===== src/rtl/mem_stage_if.sv =====
`default_nettype none
// ============================================================================
// mem_stage_if : valid/ready data-memory bus between the MEM stage and memory
// Revision     : 1.0
// ============================================================================
interface mem_stage_if;
    logic        req;
    logic        we;
    logic [31:0] addr;
    logic [31:0] wdata;
    logic [3:0]  be;
    logic        ready;
    logic [31:0] rdata;

    modport master (
        output req, we, addr, wdata, be,
        input  ready, rdata
    );

    modport slave (
        input  req, we, addr, wdata, be,
        output ready, rdata
    );
endinterface
`default_nettype wire


===== src/rtl/mem_stage.sv =====
`default_nettype none
// ============================================================================
// mem_stage : pipeline MEM stage - data-memory access, load extend, MEM/WB regs
// Revision  : 1.0
// ============================================================================
module mem_stage #(
    parameter int unsigned TIMEOUT_CYCLES = 255
) (
    input  logic        clk,
    input  logic        reset,
    input  logic [31:0] EX_MEM_ALU_result,
    input  logic [31:0] EX_MEM_rs2_data,
    input  logic [2:0]  EX_MEM_funct3,
    input  logic [4:0]  EX_MEM_rd,
    input  logic        EX_MEM_regwrite,
    input  logic        EX_MEM_memtoreg,
    input  logic        EX_MEM_memread,
    input  logic        EX_MEM_memwrite,
    mem_stage_if.master dmem,
    output logic        mem_stall,
    output logic        mem_fault,
    output logic [31:0] MEM_WB_ALU_result,
    output logic [31:0] MEM_WB_mem_data,
    output logic [4:0]  MEM_WB_rd,
    output logic        MEM_WB_regwrite,
    output logic        MEM_WB_memtoreg
);

    typedef enum logic [0:0] {
        S_IDLE = 1'b0,
        S_WAIT = 1'b1
    } state_t;

    localparam logic [15:0] C_CNT_LAST = 16'(TIMEOUT_CYCLES - 1);

    state_t      r_state;
    state_t      w_next;
    logic [15:0] r_cnt;
    logic [15:0] w_cnt_next;

    logic [31:0] r_alu;
    logic [31:0] r_rs2;
    logic [2:0]  r_funct3;
    logic [4:0]  r_rd;
    logic        r_regwrite;
    logic        r_memtoreg;
    logic        r_we;

    logic [31:0] w_alu;
    logic [31:0] w_rs2;
    logic [2:0]  w_funct3;
    logic [4:0]  w_rd;
    logic        w_regwrite;
    logic        w_memtoreg;
    logic        w_we;
    logic        w_access;

    logic [3:0]  w_be;
    logic [31:0] w_wdata;
    logic        w_misalign;
    logic [7:0]  w_byte;
    logic [15:0] w_half;
    logic [31:0] w_ext;
    logic [31:0] w_load_data;

    logic        w_req;
    logic        w_stall;
    logic        w_complete;
    logic        w_fault;
    logic        w_latch;

    // The operation being served: live EX_MEM fields in IDLE, the latched copy in WAIT
    assign w_alu      = (r_state == S_WAIT) ? r_alu      : EX_MEM_ALU_result;
    assign w_rs2      = (r_state == S_WAIT) ? r_rs2      : EX_MEM_rs2_data;
    assign w_funct3   = (r_state == S_WAIT) ? r_funct3   : EX_MEM_funct3;
    assign w_rd       = (r_state == S_WAIT) ? r_rd       : EX_MEM_rd;
    assign w_regwrite = (r_state == S_WAIT) ? r_regwrite : EX_MEM_regwrite;
    assign w_memtoreg = (r_state == S_WAIT) ? r_memtoreg : EX_MEM_memtoreg;
    assign w_we       = (r_state == S_WAIT) ? r_we       : EX_MEM_memwrite;
    assign w_access   = (r_state == S_WAIT) ? 1'b1
                                            : (EX_MEM_memread | EX_MEM_memwrite);

    always_comb begin
        w_be       = 4'b0000;
        w_wdata    = w_rs2;
        w_misalign = 1'b0;
        case (w_funct3)
            3'b000, 3'b100: begin
                w_be    = 4'b0001 << w_alu[1:0];
                w_wdata = {4{w_rs2[7:0]}};
            end
            3'b001, 3'b101: begin
                w_be       = 4'b0011 << w_alu[1:0];
                w_wdata    = {2{w_rs2[15:0]}};
                w_misalign = w_alu[0];
            end
            3'b010: begin
                w_be       = 4'b1111;
                w_misalign = |w_alu[1:0];
            end
            default: w_misalign = 1'b1;
        endcase
    end

    always_comb begin
        w_byte = dmem.rdata[7:0];
        case (w_alu[1:0])
            2'd0: w_byte = dmem.rdata[7:0];
            2'd1: w_byte = dmem.rdata[15:8];
            2'd2: w_byte = dmem.rdata[23:16];
            2'd3: w_byte = dmem.rdata[31:24];
            default: w_byte = dmem.rdata[7:0];
        endcase
        w_half = w_alu[1] ? dmem.rdata[31:16] : dmem.rdata[15:0];
        case (w_funct3)
            3'b000:  w_ext = {{24{w_byte[7]}}, w_byte};
            3'b100:  w_ext = {24'd0, w_byte};
            3'b001:  w_ext = {{16{w_half[15]}}, w_half};
            3'b101:  w_ext = {16'd0, w_half};
            default: w_ext = dmem.rdata;
        endcase
        // Stores and non-memory ops carry zero load data
        w_load_data = (w_access && !w_we) ? w_ext : 32'd0;
    end

    always_comb begin
        w_next     = r_state;
        w_cnt_next = r_cnt;
        w_req      = 1'b0;
        w_stall    = 1'b0;
        w_complete = 1'b0;
        w_fault    = 1'b0;
        w_latch    = 1'b0;
        case (r_state)
            S_IDLE: begin
                if (!w_access) begin
                    w_complete = 1'b1;
                end else if (w_misalign) begin
                    w_fault = 1'b1;
                end else begin
                    w_req = 1'b1;
                    if (dmem.ready) begin
                        w_complete = 1'b1;
                    end else begin
                        w_stall    = 1'b1;
                        w_latch    = 1'b1;
                        w_cnt_next = 16'd0;
                        w_next     = S_WAIT;
                    end
                end
            end
            S_WAIT: begin
                w_req = 1'b1;
                if (dmem.ready) begin
                    w_complete = 1'b1;
                    w_next     = S_IDLE;
                end else if (r_cnt == C_CNT_LAST) begin
                    // Abort cycle: upstream is released now, bubble + fault at the edge
                    w_fault = 1'b1;
                    w_next  = S_IDLE;
                end else begin
                    w_stall    = 1'b1;
                    w_cnt_next = r_cnt + 16'd1;
                end
            end
            default: w_next = S_IDLE;
        endcase
    end

    // Request and stall are masked by reset so an in-flight access vanishes at once
    assign dmem.req   = w_req & reset;
    assign mem_stall  = w_stall & reset;
    assign dmem.we    = w_we;
    assign dmem.addr  = {w_alu[31:2], 2'b00};
    assign dmem.wdata = w_wdata;
    assign dmem.be    = w_be;

    always_ff @(posedge clk or negedge reset) begin
        if (!reset) begin
            r_state           <= S_IDLE;
            r_cnt             <= 16'd0;
            r_alu             <= 32'd0;
            r_rs2             <= 32'd0;
            r_funct3          <= 3'd0;
            r_rd              <= 5'd0;
            r_regwrite        <= 1'b0;
            r_memtoreg        <= 1'b0;
            r_we              <= 1'b0;
            mem_fault         <= 1'b0;
            MEM_WB_ALU_result <= 32'd0;
            MEM_WB_mem_data   <= 32'd0;
            MEM_WB_rd         <= 5'd0;
            MEM_WB_regwrite   <= 1'b0;
            MEM_WB_memtoreg   <= 1'b0;
        end else begin
            r_state   <= w_next;
            r_cnt     <= w_cnt_next;
            mem_fault <= w_fault;
            if (w_latch) begin
                r_alu      <= EX_MEM_ALU_result;
                r_rs2      <= EX_MEM_rs2_data;
                r_funct3   <= EX_MEM_funct3;
                r_rd       <= EX_MEM_rd;
                r_regwrite <= EX_MEM_regwrite;
                r_memtoreg <= EX_MEM_memtoreg;
                r_we       <= EX_MEM_memwrite;
            end
            if (w_complete) begin
                MEM_WB_ALU_result <= w_alu;
                MEM_WB_mem_data   <= w_load_data;
                MEM_WB_rd         <= w_rd;
                MEM_WB_regwrite   <= w_regwrite;
                MEM_WB_memtoreg   <= w_memtoreg;
            end else begin
                MEM_WB_ALU_result <= 32'd0;
                MEM_WB_mem_data   <= 32'd0;
                MEM_WB_rd         <= 5'd0;
                MEM_WB_regwrite   <= 1'b0;
                MEM_WB_memtoreg   <= 1'b0;
            end
        end
    end

endmodule
`default_nettype wire


===== src/flat_wrapper.sv =====
// flat-port wrapper written by rule: the top's interface ports become plain ports
module mem_stage_flat 
#(
    parameter int unsigned TIMEOUT_CYCLES = 255
)
  (clk, reset, EX_MEM_ALU_result, EX_MEM_rs2_data, EX_MEM_funct3, EX_MEM_rd, EX_MEM_regwrite, EX_MEM_memtoreg, EX_MEM_memread, EX_MEM_memwrite, mem_stall, mem_fault, MEM_WB_ALU_result, MEM_WB_mem_data, MEM_WB_rd, MEM_WB_regwrite, MEM_WB_memtoreg, dmem_req, dmem_we, dmem_addr, dmem_wdata, dmem_be, dmem_ready, dmem_rdata);
  mem_stage_if dmem_i ();
  input  logic clk;
  input  logic reset;
  input  logic [31:0] EX_MEM_ALU_result;
  input  logic [31:0] EX_MEM_rs2_data;
  input  logic [2:0] EX_MEM_funct3;
  input  logic [4:0] EX_MEM_rd;
  input  logic EX_MEM_regwrite;
  input  logic EX_MEM_memtoreg;
  input  logic EX_MEM_memread;
  input  logic EX_MEM_memwrite;
  output logic mem_stall;
  output logic mem_fault;
  output logic [31:0] MEM_WB_ALU_result;
  output logic [31:0] MEM_WB_mem_data;
  output logic [4:0] MEM_WB_rd;
  output logic MEM_WB_regwrite;
  output logic MEM_WB_memtoreg;
  output wire logic [$bits(dmem_i.req)-1:0] dmem_req;
  output wire logic [$bits(dmem_i.we)-1:0] dmem_we;
  output wire logic [$bits(dmem_i.addr)-1:0] dmem_addr;
  output wire logic [$bits(dmem_i.wdata)-1:0] dmem_wdata;
  output wire logic [$bits(dmem_i.be)-1:0] dmem_be;
  input wire logic [$bits(dmem_i.ready)-1:0] dmem_ready;
  input wire logic [$bits(dmem_i.rdata)-1:0] dmem_rdata;
  assign dmem_req = dmem_i.req;
  assign dmem_we = dmem_i.we;
  assign dmem_addr = dmem_i.addr;
  assign dmem_wdata = dmem_i.wdata;
  assign dmem_be = dmem_i.be;
  assign dmem_i.ready = dmem_ready;
  assign dmem_i.rdata = dmem_rdata;
  mem_stage #(.TIMEOUT_CYCLES(TIMEOUT_CYCLES)) u_core (.clk(clk), .reset(reset), .EX_MEM_ALU_result(EX_MEM_ALU_result), .EX_MEM_rs2_data(EX_MEM_rs2_data), .EX_MEM_funct3(EX_MEM_funct3), .EX_MEM_rd(EX_MEM_rd), .EX_MEM_regwrite(EX_MEM_regwrite), .EX_MEM_memtoreg(EX_MEM_memtoreg), .EX_MEM_memread(EX_MEM_memread), .EX_MEM_memwrite(EX_MEM_memwrite), .dmem(dmem_i), .mem_stall(mem_stall), .mem_fault(mem_fault), .MEM_WB_ALU_result(MEM_WB_ALU_result), .MEM_WB_mem_data(MEM_WB_mem_data), .MEM_WB_rd(MEM_WB_rd), .MEM_WB_regwrite(MEM_WB_regwrite), .MEM_WB_memtoreg(MEM_WB_memtoreg));
endmodule

===== config.mk =====
export PLATFORM = asap7
export DESIGN_NAME = mem_stage_flat
export DESIGN_NICKNAME = d
export VERILOG_FILES = /design/src/rtl/mem_stage_if.sv /design/src/rtl/mem_stage.sv /design/src/flat_wrapper.sv
export SDC_FILE = /design/constraint.sdc
export NUM_CORES = 1
export LEC_CHECK = 0
export ABC_AREA = 1
export BUFFER_PORTS_ARGS = -buffer_cell BUFx3_ASAP7_75t_R
export CAP_MARGIN = 20
export CORE_ASPECT_RATIO = 1.2
export CORE_MARGIN = 1.5
export CORE_UTILIZATION = 37
export CORNER = TC
export DETAILED_ROUTE_END_ITERATION = 7
export GPL_TIMING_DRIVEN = 0
export MAX_ROUTING_LAYER = M5
export PLACE_DENSITY = 0.69
export SKIP_LAST_GASP = 1
export SLEW_MARGIN = 20
export SYNTH_ARGS = -nofsm -noshare
export SYNTH_HDL_FRONTEND = slang
export SYNTH_SLANG_ARGS = --single-unit

===== constraint.sdc =====
# times in ps, capacitances in fF
create_clock -name clk -period 370 [get_ports clk]
set_input_delay 74 -clock clk [delete_from_list [all_inputs] [get_ports clk]]
set_output_delay 74 -clock clk [all_outputs]
set_load 0.5 [all_outputs]

# ---- Word level (Yosys, flattened, before mapping)
# Index checks and enable logic that the tools add are counted.
dict set report op_classes {
  addsub 1
  eq_ne 13
  n_shift 2
  n_mux 45
  bitwise 4
  reduce_logical 8
}
# op count
set op_table {}
lappend op_table {{2-to-1 mux 32 bit} 5}
lappend op_table {{one-hot mux 32 bit (4 select lines)} 1}
lappend op_table {{2-to-1 mux 16 bit} 6}
lappend op_table {{one-hot mux 32 bit (2 select lines)} 1}
lappend op_table {{one-hot mux 16 bit (2 select lines)} 1}
lappend op_table {{one-hot mux 8 bit (4 select lines)} 1}
lappend op_table {{2-to-1 mux 1 bit} 21}
lappend op_table {{adder 16 x 1 -> 16 bit (second input constant)} 1}
lappend op_table {{equality test 16 x 8 -> 1 bit (second input constant)} 1}
lappend op_table {{one-hot mux 4 bit (3 select lines)} 1}
lappend op_table {{2-to-1 mux 5 bit} 2}
lappend op_table {{inequality test 2 bit (second input constant)} 4}
lappend op_table {{one-hot mux 1 bit (2 select lines)} 4}
lappend op_table {{equality test 3 bit (second input constant)} 2}
lappend op_table {{OR reduction 2 bit} 3}
lappend op_table {{AND reduction 5 bit} 1}
lappend op_table {{equality test 2 bit (second input constant)} 2}
lappend op_table {{left shift 1 x 2 -> 4 bit (first input constant)} 1}
lappend op_table {{left shift 2 x 2 -> 4 bit (first input constant)} 1}
lappend op_table {{equality test 3 x 1 -> 1 bit (second input constant)} 1}
lappend op_table {{equality test 3 x 2 -> 1 bit (second input constant)} 1}
lappend op_table {{logical NOT 3 bit} 1}
lappend op_table {{2-to-1 mux 3 bit} 1}
lappend op_table {{one-hot mux 1 bit (3 select lines)} 1}
lappend op_table {{other kinds (8)} 9}
dict set report word_totals {
  regBits 164
  inputBits 111
  out_inout_bits 143
  wordCells 88
}

# ---- Logic depth before layout (Yosys ltp)
# Gate-level depths: netlist of run 1.
dict set report logic_depth {
  ltp_word 8
  mapped_depth 12
}

# ---- Worst setup path after synthesis of run 1
# No wires, ideal clock.
dict set report synth_timing {
  path_kind {reg2out}
  from {register u_core.r_state}
  to {output port dmem_wdata[27]}
  arrival_ps 267.0
  required_ps 296.0
  setup_slack_ps 29.0
  stages_incl_launch_ff 8
  path_cell_list {DFFASRHQNx1 -> BUFx6f -> BUFx6f -> OAI21x1 -> NOR2x1 -> BUFx2 -> AND2x2 -> AO221x1}
}
dict set report synth_between {
  elab_chain_cells 4
  word_cells_on_any_way 9
  cone_classes {eq/ne (3); mux (3); reduce/logical (3)}
}
# element line
set synth_rtl {}
lappend synth_rtl {{from (decl)} mem_stage.sv:36} ;# state_t r_state;
lappend synth_rtl {{from (signal assigned)} mem_stage.sv:196} ;# r_state <= w_next;
lappend synth_rtl {{2-to-1 mux 3 bit} mem_stage.sv:75} ;# assign w_funct3 = (r_state == S_WAIT) ? r_funct3 : EX_MEM_funct3;
lappend synth_rtl {{equality test 3 x 1 -> 1 bit (tied with other cells)} mem_stage.sv:87} ;# case (w_funct3)
lappend synth_rtl {{OR reduction 2 bit} mem_stage.sv:87}
lappend synth_rtl {{one-hot mux 32 bit (2 select lines) (*)} mem_stage.sv:87}
lappend synth_rtl {{to (decl)} flat_wrapper.sv:28} ;# output wire logic [$bits(dmem_i.wdata)-1:0] dmem_wdata;
# Every way passes the cells marked *; elsewhere a longest branch is shown, timed or not.

# ---- Worst setup path in the final report of run 1
dict set report layout_timing {
  from {register u_core.r_state}
  to {output port dmem_be[3]}
}
dict set report layout_between {
  elab_chain_cells 4
  word_cells_on_any_way 12
  cone_classes {eq/ne (4); shift (2); mux (3); reduce/logical (3)}
}
# element line
set layout_rtl {}
lappend layout_rtl {{2-to-1 mux 3 bit} mem_stage.sv:75}
lappend layout_rtl {{equality test 3 x 1 -> 1 bit (tied with other cells)} mem_stage.sv:87}
lappend layout_rtl {{OR reduction 2 bit} mem_stage.sv:87}
lappend layout_rtl {{one-hot mux 4 bit (3 select lines) (*)} mem_stage.sv:87}
lappend layout_rtl {{to (decl)} flat_wrapper.sv:29} ;# output wire logic [$bits(dmem_i.be)-1:0] dmem_be;
# Marked as above.

==> run_results.csv, run 1 <==
group,metric,value,unit
status,violations,"setup timing",
critical_path,worstPathArrival,360,ps
synthesis,ys_async_sr_fraction,100.0,%
detailed_routing,routedWlPerCell,2.227,um
place,io_buffers,251,
clock_network,cts_buffers,17,
worst_hold_path,hold_path_class,"in2reg",
sta,slew_viol_final,0,
detailed_routing,drt_iter0_markers,171,
synthesis,yosys.area.top_type,"DFFASRHQNx1",
grt,grt_pass1_wl,5706,um
power_and_ir_drop,power.density,12800,nW/um2
synthesis,synth_most_common_cell,"NAND2x1",
power_and_ir_drop,power,2472,uW
detailed_routing,top_layer,"M5",
floorplanning,die-area,494.4,um2
critical_path,reg2reg_slack,-5,ps
flow_run,maxCapViolations,0,
detailed_routing,drc,0,
synthesis,ys_seq_elements,164,
critical_path,critPathKind,"reg2out",
sta,worstMarginPinSlew,118.6,ps
sta,finalSetupViolations,72,
clock_network,root_buffer,"BUFx4",
floorplanning,die_y,24.06,um
clock_network,clock_path_buffers,2,
sta,period_share,117.4,%
clock_network,path_clk_slew,18,ps
synthesis,syn_inst,998,
detailed_routing,vias,10760,
critical_path,start_kind,"flip-flop",
power_and_ir_drop,sw_frac_of_total,38.86,%
clock_network,cts.htree.levels,4,
critical_path,required,296,ps
sta,slew_headroom,62.93,%
synthesis,ys_types,32,
detailed_routing,vias_per_cell,6.313,
floorplanning,start_util,37.60,%
detailed_routing,wl_m2,1299,um
synthesis,syn_area_per_cell,0.1370,um2
grt,grt_overflow_total,0,
power_and_ir_drop,irDropWorstVdd,3.551,mV
detailed_routing,drtPass1Iterations,4,
place,finalWeightedCongestion,0.6184,
floorplanning,num_io_pins,254,
floorplanning,core-area,363.7,um2
critical_path,crit_chain,"BUFx6f > BUFx12f > OAI21x1 > INVx2 > NAND2x2 > BUFx3 > AND2x4 > INVx2 > AO21x1 > BUFx3",
detailed_routing,route.m3.wl,1871,um
sta,rsz0062_at_grt,"yes",
critical_path,critPathTopFamily,"buffers and inverters",
power_and_ir_drop,power.leakage,0.1512,uW
place,hpwl,2916,um
grt,grt_pass1_vias,9968,
sta,fmax,2303,MHz
synthesis,ys_warn_count,1,
synthesis,synth_top_cell_area_share,45.46,%
layout,fin_nets,1649,
detailed_routing,final_antenna_net_count,0,
sta,fin_skew,5.877,ps
critical_path,critical_path.slowest_cell,"DFFASRHQNx1",
layout,diodes,0,
clock_network,clock_latency,88,ps
layout,final_cells,1705,
detailed_routing,wl_m4,318,um
status,status,"finished with violations",
floorplanning,die_w,20.55,um
grt,grt.total_usage,12.05,%
grt,grt_max_degree,62,
critical_path,crit_buf_inv,6,
synthesis,yosys-top-cells-count,"NAND2x1 (166), DFFASRHQNx1 (164), INVx1 (138)",
place,dp_cells,1569,
power_and_ir_drop,switchingPower,960.4,uW
clock_network,cts_tree,"built",
critical_path,cp_max_fo,5,
sta,holdWs,6.113,ps
power_and_ir_drop,power_frac_seq,31.7,%
sta,finalHoldViolations,0,
synthesis,yosys_most_used_dff,"DFFASRHQNx1",
synthesis,synth_area_leaders,"DFFASRHQNx1 (45%), NAND2x1 (11%), OAI21x1 (10%), NOR2x1 (5.8%), AO21x1 (4.8%)",
critical_path,slowest_delay,67,ps
power_and_ir_drop,p_comb_share,49.2,%
power_and_ir_drop,p_int,1511,uW
sta,setup_slack,-64.23,ps
detailed_routing,wirelength,3797,um
place,pre_cts_slack,-29.08,ps
power_and_ir_drop,pwr-share-clk,19.1,%
clock_network,cts_num_sinks,164,
critical_path,end_kind,"output port",
synthesis,ys_seq_area_share,45.46,%
layout,area_growth,41.15,%
layout,drive_gt1_share,37.98,%
floorplanning,std_cell_rows,77,
sta,fin_crit,434.2,ps
synthesis,synth_area,136.8,um2
layout,fin_util,53.07,%
## kinds of logic (layout without fill, tap and decap cells)
family	Yosys count	in the layout	share of synthesized area, %
flip-flops	164	164	45.46
XOR/XNOR	4	4	0.4691
AND/OR/NAND/NOR	329	329	21.99
AO/OA/AOI/OAI	297	297	23.61
other	2	166	0.06397
buffers and inverters	202	591	8.401
## state kept, by name (all words and copies together) (netlist names)
register                  flops
u_core.r_state                1
u_core.r_cnt                 16
u_core.mem_fault              1
u_core.r_alu                 32
u_core.r_rs2                 32
u_core.r_funct3               3
u_core.r_we                   1
u_core.r_memtoreg             1
u_core.r_rd                   5
u_core.r_regwrite             1
u_core.MEM_WB_rd              5
u_core.MEM_WB_regwrite        1
u_core.MEM_WB_memtoreg        1
u_core.MEM_WB_mem_data       32
u_core.MEM_WB_ALU_result     32
## placed cells by master, fill, tap and decap left out, types with 7 or more instances in the layout
cell type | synthesis | final
OAI21x1 | 117 | 117
AO21x2 | 0 | 10
AOI22x1 | 7 | 7
AO221x1 | 8 | 8
AO21x1 | 75 | 65
BUFx12f | 1 | 15
AOI21x1 | 40 | 40
DFFASRHQNx1 | 164 | 164
NOR2x1 | 90 | 88
NAND2x2 | 1 | 15
NAND2x1 | 166 | 152
OA21x2 | 47 | 47
AND3x1 | 16 | 16
AND2x2 | 26 | 17
INVx1 | 138 | 122
TIEHIx1 | 1 | 164
BUFx6f | 7 | 28
INVx2 | 3 | 17
AND2x4 | 0 | 9
BUFx2 | 43 | 42
NOR2x2 | 13 | 15
BUFx10 | 0 | 17
BUFx3 | 9 | 321
## cell type report
class,instances,area [um2]
inverters,142,6.590
multi-input cells,630,64.62
clock inverters,14,2.858
flip-flops and latches,164,62.17
plain buffers,59,7.859
well taps,154,4.491
clock buffers,18,3.572
tie cells,166,7.261
fillers,1882,170.7
repair buffers,358,33.62
## metrics by stage
step	cell area, um2	TNS (ps)
after CTS	187.3	-3510
after floorplan	143.9	0
final	193.0	-3311
after global routing	193.0	-4528
after detailed placement	171.3	-439.4
after global placement	170.4	-594.9
## repair_timing
item	CTS	global route
hold buffers	3	25
hold endpoints to repair	53	24
resized for setup	122	50
setup buffers	48	19
gates cloned	8	0
setup endpoints to repair	97	185
pin swaps	18	16
## routing by layer
metal  vias up  GRT usage [%]
M1        4072              -
M5           0          5.254
M4         194          2.774
M3         602          18.70
M7           -              -
M2        5896          18.75
M6           0              -
## power by group through the flow
stage	Combinational [uW]	Clock [uW]	Sequential (uW)
2_1_floorplan	680	0	784
3_3_place_gp	1010	0	795
3_5_place_dp	1020	0	796
4_1_cts	1170	478	785
5_1_grt	1270	496	794
6_report	1220	472	784
## worst paths after layout
check                                                  start                             to  cells after the start
max in group asynchronous                              reset    u_core.r_alu[3]$_DFFE_PN0P_                      5
worst min-delay path                     EX_MEM_rs2_data[24]   u_core.r_rs2[24]$_DFFE_PN0P_                      3
worst max-delay path                u_core.r_state$_DFF_PN0_                     dmem_be[3]                     10
min in group asynchronous                              reset   u_core.r_alu[20]$_DFFE_PN0P_                      3
worst max register to register      u_core.r_state$_DFF_PN0_  u_core.MEM_WB_rd[3]$_DFF_PN0_                     13
worst min register to register  u_core.r_alu[31]$_DFFE_PN0P_   u_core.r_alu[31]$_DFFE_PN0P_                      1
## tightest hold or removal path: stages
cell and delay, ps:
BUFx3 15, NAND2x1 12, OAI21x1 8
Power figures use the tool's default switching activity.
==> run 2: changes to the inputs <==
ABC_AREA = unset   (was 1)
CORE_MARGIN = 0.5   (was 1.5)
CTS_BUF_LIST = BUFx4_ASAP7_75t_R   (was unset)
==> run 2 against run 1 <==
Compared with the run above:
- the run still ends with setup timing unresolved
- clock skew grew 0.33 ps
- cell area shrank 5.2%
- clock power shrank 33%
- fmax shrank 2.6%
- flip-flop and latch count is the same
- count of clock-buffer cells in the layout is the same
- setup slack lost 12 ps
- global-route usage grew 2.3 points
- sequential share of layout area grew 1.8 points
- die area shrank 22%
- highest routed layer unchanged
==> run_results.csv, run 2 <==
group,metric,value,unit
status,status,"finished with violations",
synthesis,synth_top_cell_area_share,48.59,%
grt,grt_pass1_wl,5206,um
sta,slew_viol_final,0,
synthesis,yosys_most_used_dff,"DFFASRHQNx1",
critical_path,worstReg2RegEnd,"u_core.MEM_WB_mem_data[9]$_DFF_PN0_",
critical_path,critPathTopFamily,"buffers and inverters",
power_and_ir_drop,irDropWorstVdd,3.183,mV
sta,rsz0062_at_grt,"yes",
clock_network,cts.htree.levels,4,
sta,tns,-4587,ps
synthesis,ys_warn_count,1,
critical_path,critical_path.slowest_cell,"DFFASRHQNx1",
critical_path,start_kind,"flip-flop",
critical_path,crit_top_cell,"BUFx6f",
detailed_routing,drt_iter0_markers,250,
detailed_routing,vias_per_cell,6.607,
sta,fmax,2243,MHz
worst_hold_path,holdCritStartpoint,"EX_MEM_ALU_result[30]",
critical_path,end_kind,"output port",
critical_path,crit_chain,"BUFx6f > BUFx6f > NAND2x2 > OA21x2 > BUFx6f > NAND2x2 > BUFx6f > NAND2x1 > OA21x2 > BUFx3",
detailed_routing,vias,10570,
layout,final_cells,1600,
synthesis,ys_async_sr_fraction,100.0,%
sta,fin_crit,445.8,ps
floorplanning,std_cell_rows,75,
flow_run,maxCapViolations,0,
clock_network,clock_latency,80,ps
layout,fin_util,53.47,%
synthesis,ys_seq_elements,164,
worst_hold_path,hold_path_class,"in2reg",
grt,grt_overflow_total,0,
status,violations,"setup timing",
power_and_ir_drop,power.density,12900,nW/um2
synthesis,yosys.area.top_type,"DFFASRHQNx1",
worst_hold_path,min_path_cells,2,
layout,fin_nets,1548,
grt,grt.total_usage,14.31,%
synthesis,syn_inst,914,
synthesis,synth_area_leaders,"DFFASRHQNx1 (49%), AO21x1 (9.4%), NOR2x1 (7.9%), OA21x2 (4.7%), AND2x2 (4.5%)",
floorplanning,start_util,37.38,%
synthesis,synth_area,128.0,um2
detailed_routing,drtPass1Iterations,4,
critical_path,worstPathArrival,372,ps
synthesis,synth_most_common_cell,"DFFASRHQNx1",
power_and_ir_drop,power.leakage,0.1504,uW
layout,mostFrequentLayoutCells,"BUFx3 (303), DFFASRHQNx1 (164), TIEHIx1 (164), AO21x1 (129), NOR2x1 (111)",
sta,setup_slack,-75.81,ps
critical_path,reg2reg_slack,-28,ps
grt,grt_max_degree,67,
place,io_buffers,251,
clock_network,path_clk_slew,32,ps
place,hpwl,2537,um
sta,finalSetupViolations,165,
sta,slew_headroom,50.90,%
synthesis,syn_area_per_cell,0.1400,um2
critical_path,required,296,ps
floorplanning,die_w,17.98,um
clock_network,cts_tree,"built",
sta,fin_skew,6.210,ps
detailed_routing,drc,0,
clock_network,cts_num_sinks,164,
sta,finalHoldViolations,0,
clock_network,root_buffer,"BUFx4",
layout,diodes,0,
critical_path,startpoint,"u_core.r_state$_DFF_PN0_",
synthesis,yosys-top-cells-count,"DFFASRHQNx1 (164), AO21x1 (137), NOR2x1 (115)",
place,dp_cells,1481,
critical_path,r2r-start,"u_core.r_state$_DFF_PN0_",
floorplanning,die_y,21.37,um
critical_path,critPathKind,"reg2out",
synthesis,ys_types,34,
critical_path,r2r_cells,12,
floorplanning,num_io_pins,254,
detailed_routing,wirelength,3521,um
critical_path,cp_max_fo,7,
place,finalWeightedCongestion,0.6148,
clock_network,cts_buffers,17,
floorplanning,die-area,384.2,um2
critical_path,slowest_delay,69,ps
synthesis,ys_seq_area_share,48.59,%
critical_path,crit_buf_inv,5,
layout,layout_commonest_cell,"BUFx3",
floorplanning,core-area,342.3,um2
sta,period_share,120.5,%
worst_hold_path,holdPathEnd,"u_core.r_alu[30]$_DFFE_PN0P_",
detailed_routing,routedWlPerCell,2.201,um
clock_network,clock_path_buffers,2,
grt,grt_pass1_vias,9586,
layout,area_growth,43.04,%
sta,worstMarginPinSlew,157.1,ps
detailed_routing,final_antenna_net_count,0,
layout,drive_gt1_share,44.69,%
## run 2: final cells by class
type                    count  area (um2)
fillers                  1794       159.2
flip-flops and latches    164       62.17
multi-input cells         580       57.28
repair buffers            348       33.99
plain buffers              58       10.09
tie cells                 166       7.261
inverters                 102       4.520
well taps                 150       4.374
clock buffers              18       1.837
clock inverters            14       1.502
## run 2: what timing repair did
action | 4_1_cts | 5_1_grt
resized for setup | 135 | 91
pin swaps | 22 | 12
setup endpoints to repair | 107 | 149
hold endpoints to repair | 34 | 7
hold buffers | 4 | 7
setup buffers | 41 | 28
gates cloned | 9 | 9
## run 2: power by group
group          leakage (uW)  internal, uW  switching [uW]  total (uW)
Combinational         0.120           729             529        1260
Clock               0.00370           107             208         315
Sequential           0.0264           665             124         789
## run 2: worst max-delay path by stage
stage | endpoint | slack, ps | cells past startpoint
2_1_floorplan | dmem_wdata[14] | 0.6 | 8
3_3_place_gp | dmem_req | -92 | 3
3_5_place_dp | dmem_wdata[15] | -58 | 9
4_1_cts | mem_stall | -76 | 11
5_1_grt | dmem_wdata[11] | -92 | 10
6_report | dmem_wdata[11] | -76 | 10
## run 2: kinds of logic (layout without fill, tap and decap cells)
kind of cell	after synthesis	count (layout)	synth area share, %
buffers and inverters	168	540	7.737
other	2	166	0.06837
flip-flops	164	164	48.59
AO/OA/AOI/OAI	276	276	22.41
AND/OR/NAND/NOR	304	304	21.19
## run 2: per-stage QoR
| stage | hold slack, ps | setup slack, ps | power, uW | instance area, um2 |
|---|---|---|---|---|
| final | 7.406 | -75.81 | 2362 | 183.0 |
| after global placement | 64.03 | -92.11 | 1802 | 161.5 |
| after global routing | 0.3114 | -92.12 | 2444 | 183.0 |
| after CTS | 3.688 | -76.16 | 2259 | 175.0 |
| after detailed placement | 65.02 | -57.99 | 1812 | 162.4 |
| after floorplan | 52.84 | 0.6473 | 1485 | 135.1 |
## run 2: per-layer routing
metal	vias up	wire length, um	track usage (%)
M7	-	0	-
M1	3884	-	-
M6	0	0	-
M2	5822	1283	25.23
M5	0	199	4.465
M3	710	1699	21.41
M4	155	339	3.133
==> run 3: changes to the inputs <==
ABC_AREA = 1   (was unset)
CORE_UTILIZATION = 40   (was 37)
PLACE_DENSITY = 0.73   (was 0.69)
==> run 3 against run 2 <==
Compared with the run above:
- cell area increased by 0.88%
- critical path type unchanged
- critical path depth did not move
- critical endpoint is now mem_stall
- the run still ends with setup timing unresolved
- via count up 0.43%
- non-clock buffer count is 46 lower
==> run_results.csv, run 3 (synthesis gave the netlist of run 1 again) <==
group,metric,value,unit
layout,fin_area,184.6,um2
layout,drive_gt1_share,34.34,%
grt,grt_pass1_vias,9795,
sta,rsz0062_at_grt,"yes",
critical_path,critPathTopFamily,"buffers and inverters",
flow_run,maxCapViolations,0,
clock_network,root_buffer,"BUFx4",
sta,fin_crit,427.6,ps
power_and_ir_drop,irDropWorstVdd,3.169,mV
power_and_ir_drop,p_int,1359,uW
worst_hold_path,hold_path_class,"in2reg",
layout,fin_nets,1592,
detailed_routing,wirelength,3365,um
layout,diodes,0,
place,hpwl,2607,um
power_and_ir_drop,power.leakage,0.1402,uW
clock_network,clock_latency,81,ps
detailed_routing,wl_m2,1150,um
place,io_buffers,251,
status,violations,"setup timing",
detailed_routing,wl_m4,302,um
sta,fin_skew,7.140,ps
critical_path,required,296,ps
layout,area_growth,35.00,%
grt,grt_pass1_wl,5155,um
grt,grt.total_usage,14.12,%
clock_network,cts_num_sinks,164,
power_and_ir_drop,switchingPower,909.9,uW
power_and_ir_drop,power.density,12290,nW/um2
floorplanning,core-area,335.5,um2
layout,layout_commonest_cell,"BUFx3",
floorplanning,std_cell_rows,74,
critical_path,worstPathArrival,354,ps
critical_path,crit_buf_inv,4,
floorplanning,die_y,21.26,um
sta,finalSetupViolations,104,
detailed_routing,final_antenna_net_count,0,
critical_path,critical_path.slowest_cell,"DFFASRHQNx1",
power_and_ir_drop,power_frac_seq,34.5,%
sta,period_share,115.6,%
critical_path,slowest_delay,62,ps
critical_path,critPathKind,"reg2out",
grt,grt_overflow_total,0,
critical_path,crit_chain,"BUFx6f > BUFx12f > OAI21x1 > BUFx3 > AO21x2 > NAND2x2 > NOR2x2 > NOR2x2 > AND2x2 > BUFx3",
sta,fmax,2338,MHz
layout,fin_util,55.02,%
power_and_ir_drop,p_comb_share,51.7,%
detailed_routing,vias,10620,
clock_network,clock_path_buffers,2,
sta,setup_slack,-57.63,ps
floorplanning,num_io_pins,254,
critical_path,start_kind,"flip-flop",
detailed_routing,vias_per_cell,6.465,
critical_path,end_kind,"output port",
critical_path,cp_max_fo,8,
floorplanning,die_w,17.88,um
sta,slew_viol_final,0,
detailed_routing,drt_iter0_markers,185,
place,finalWeightedCongestion,0.6271,
sta,worstMarginPinSlew,108.5,ps
detailed_routing,routedWlPerCell,2.049,um
clock_network,cts_tree,"built",
clock_network,cts_buffers,17,
sta,slew_headroom,66.08,%
sta,finalHoldViolations,0,
clock_network,path_clk_slew,30,ps
layout,mostFrequentLayoutCells,"BUFx3 (293), DFFASRHQNx1 (164), TIEHIx1 (164), NAND2x1 (159), INVx1 (134)",
power_and_ir_drop,pwr-share-clk,13.9,%
floorplanning,start_util,40.76,%
detailed_routing,drc,0,
clock_network,cts.htree.levels,4,
grt,grt_max_degree,67,
detailed_routing,route.m3.wl,1703,um
floorplanning,die-area,380.0,um2
detailed_routing,drtPass1Iterations,4,
power_and_ir_drop,sw_frac_of_total,40.09,%
place,place_area,171.1,um2
status,status,"finished with violations",
==> run 3: per-layer routing <==
metal  up-vias  global-route usage, %  part of all wire (%)
M4         199                  2.743                   9.0
M1        3958                      -                     -
M7           -                      -                     0
M6           0                      -                     0
M3         694                  21.96                    51
M2        5765                  23.60                    34
M5           0                  5.007                   6.2
==> run 3: tightest hold or removal path, stage by stage <==
cell	delay, ps
BUFx3	15
NAND2x1	12
OAI21x1	8
==> run 3: path summary, 6_finish.rpt <==
kind / start / endpoint / slack [ps] / cells past startpoint
min in group asynchronous: reset / u_core.r_alu[12]$_DFFE_PN0P_ / 10 / 2
setup / recovery: u_core.r_state$_DFF_PN0_ / mem_stall / -58 / 10
setup reg to reg: u_core.r_state$_DFF_PN0_ / u_core.MEM_WB_ALU_result[13]$_DFF_PN0_ / -14 / 13
hold / removal: EX_MEM_ALU_result[9] / u_core.r_alu[9]$_DFFE_PN0P_ / 9 / 3
max in group asynchronous: reset / u_core.r_rs2[3]$_DFFE_PN0P_ / 252 / 3
hold reg to reg: u_core.r_alu[29]$_DFFE_PN0P_ / u_core.r_alu[29]$_DFFE_PN0P_ / 54 / 1
==> run 3: power by group through the flow <==
stage | logic [uW] | registers (uW) | clock network (uW)
after floorplan | 680 | 784 | 0
after CTS | 1080 | 782 | 319
after global routing | 1230 | 792 | 335
after global placement | 998 | 794 | 0
final | 1170 | 782 | 315
after detailed placement | 1010 | 797 | 0
==> run 3: stage by stage <==
step           hold slack (ps)  TNS (ps)  total power [uW]  instances  worst slack (ps)
2_1_floorplan            52.84         0              1463       1162             29.05
3_3_place_gp             55.55    -938.1              1792       1561            -119.8
3_5_place_dp             56.19    -861.7              1806       1563            -32.98
4_1_cts                  5.364     -2720              2179       1616            -60.91
5_1_grt                  2.106     -3992              2353       1642            -74.30
6_report                 9.467     -2493              2269       1642            -57.63
==> run 3: cell type report <==
cell class	count	area, um2
multi-input cells	630	64.82
tie cells	166	7.261
plain buffers	59	7.567
clock inverters	14	1.706
flip-flops and latches	164	62.17
fillers	1784	150.9
clock buffers	18	1.837
inverters	142	6.386
repair buffers	301	28.56
well taps	148	4.316
==> run 3: repair_timing <==
| item | CTS | global route |
|---|---|---|
| hold buffers | 1 | 0 |
| gates cloned | 0 | 6 |
| resized for setup | 73 | 63 |
| endpoints found under the setup margin | 129 | 192 |
| setup buffers | 20 | 22 |
| pin swaps | 6 | 11 |
| endpoints found under the hold margin | 45 | 0 |
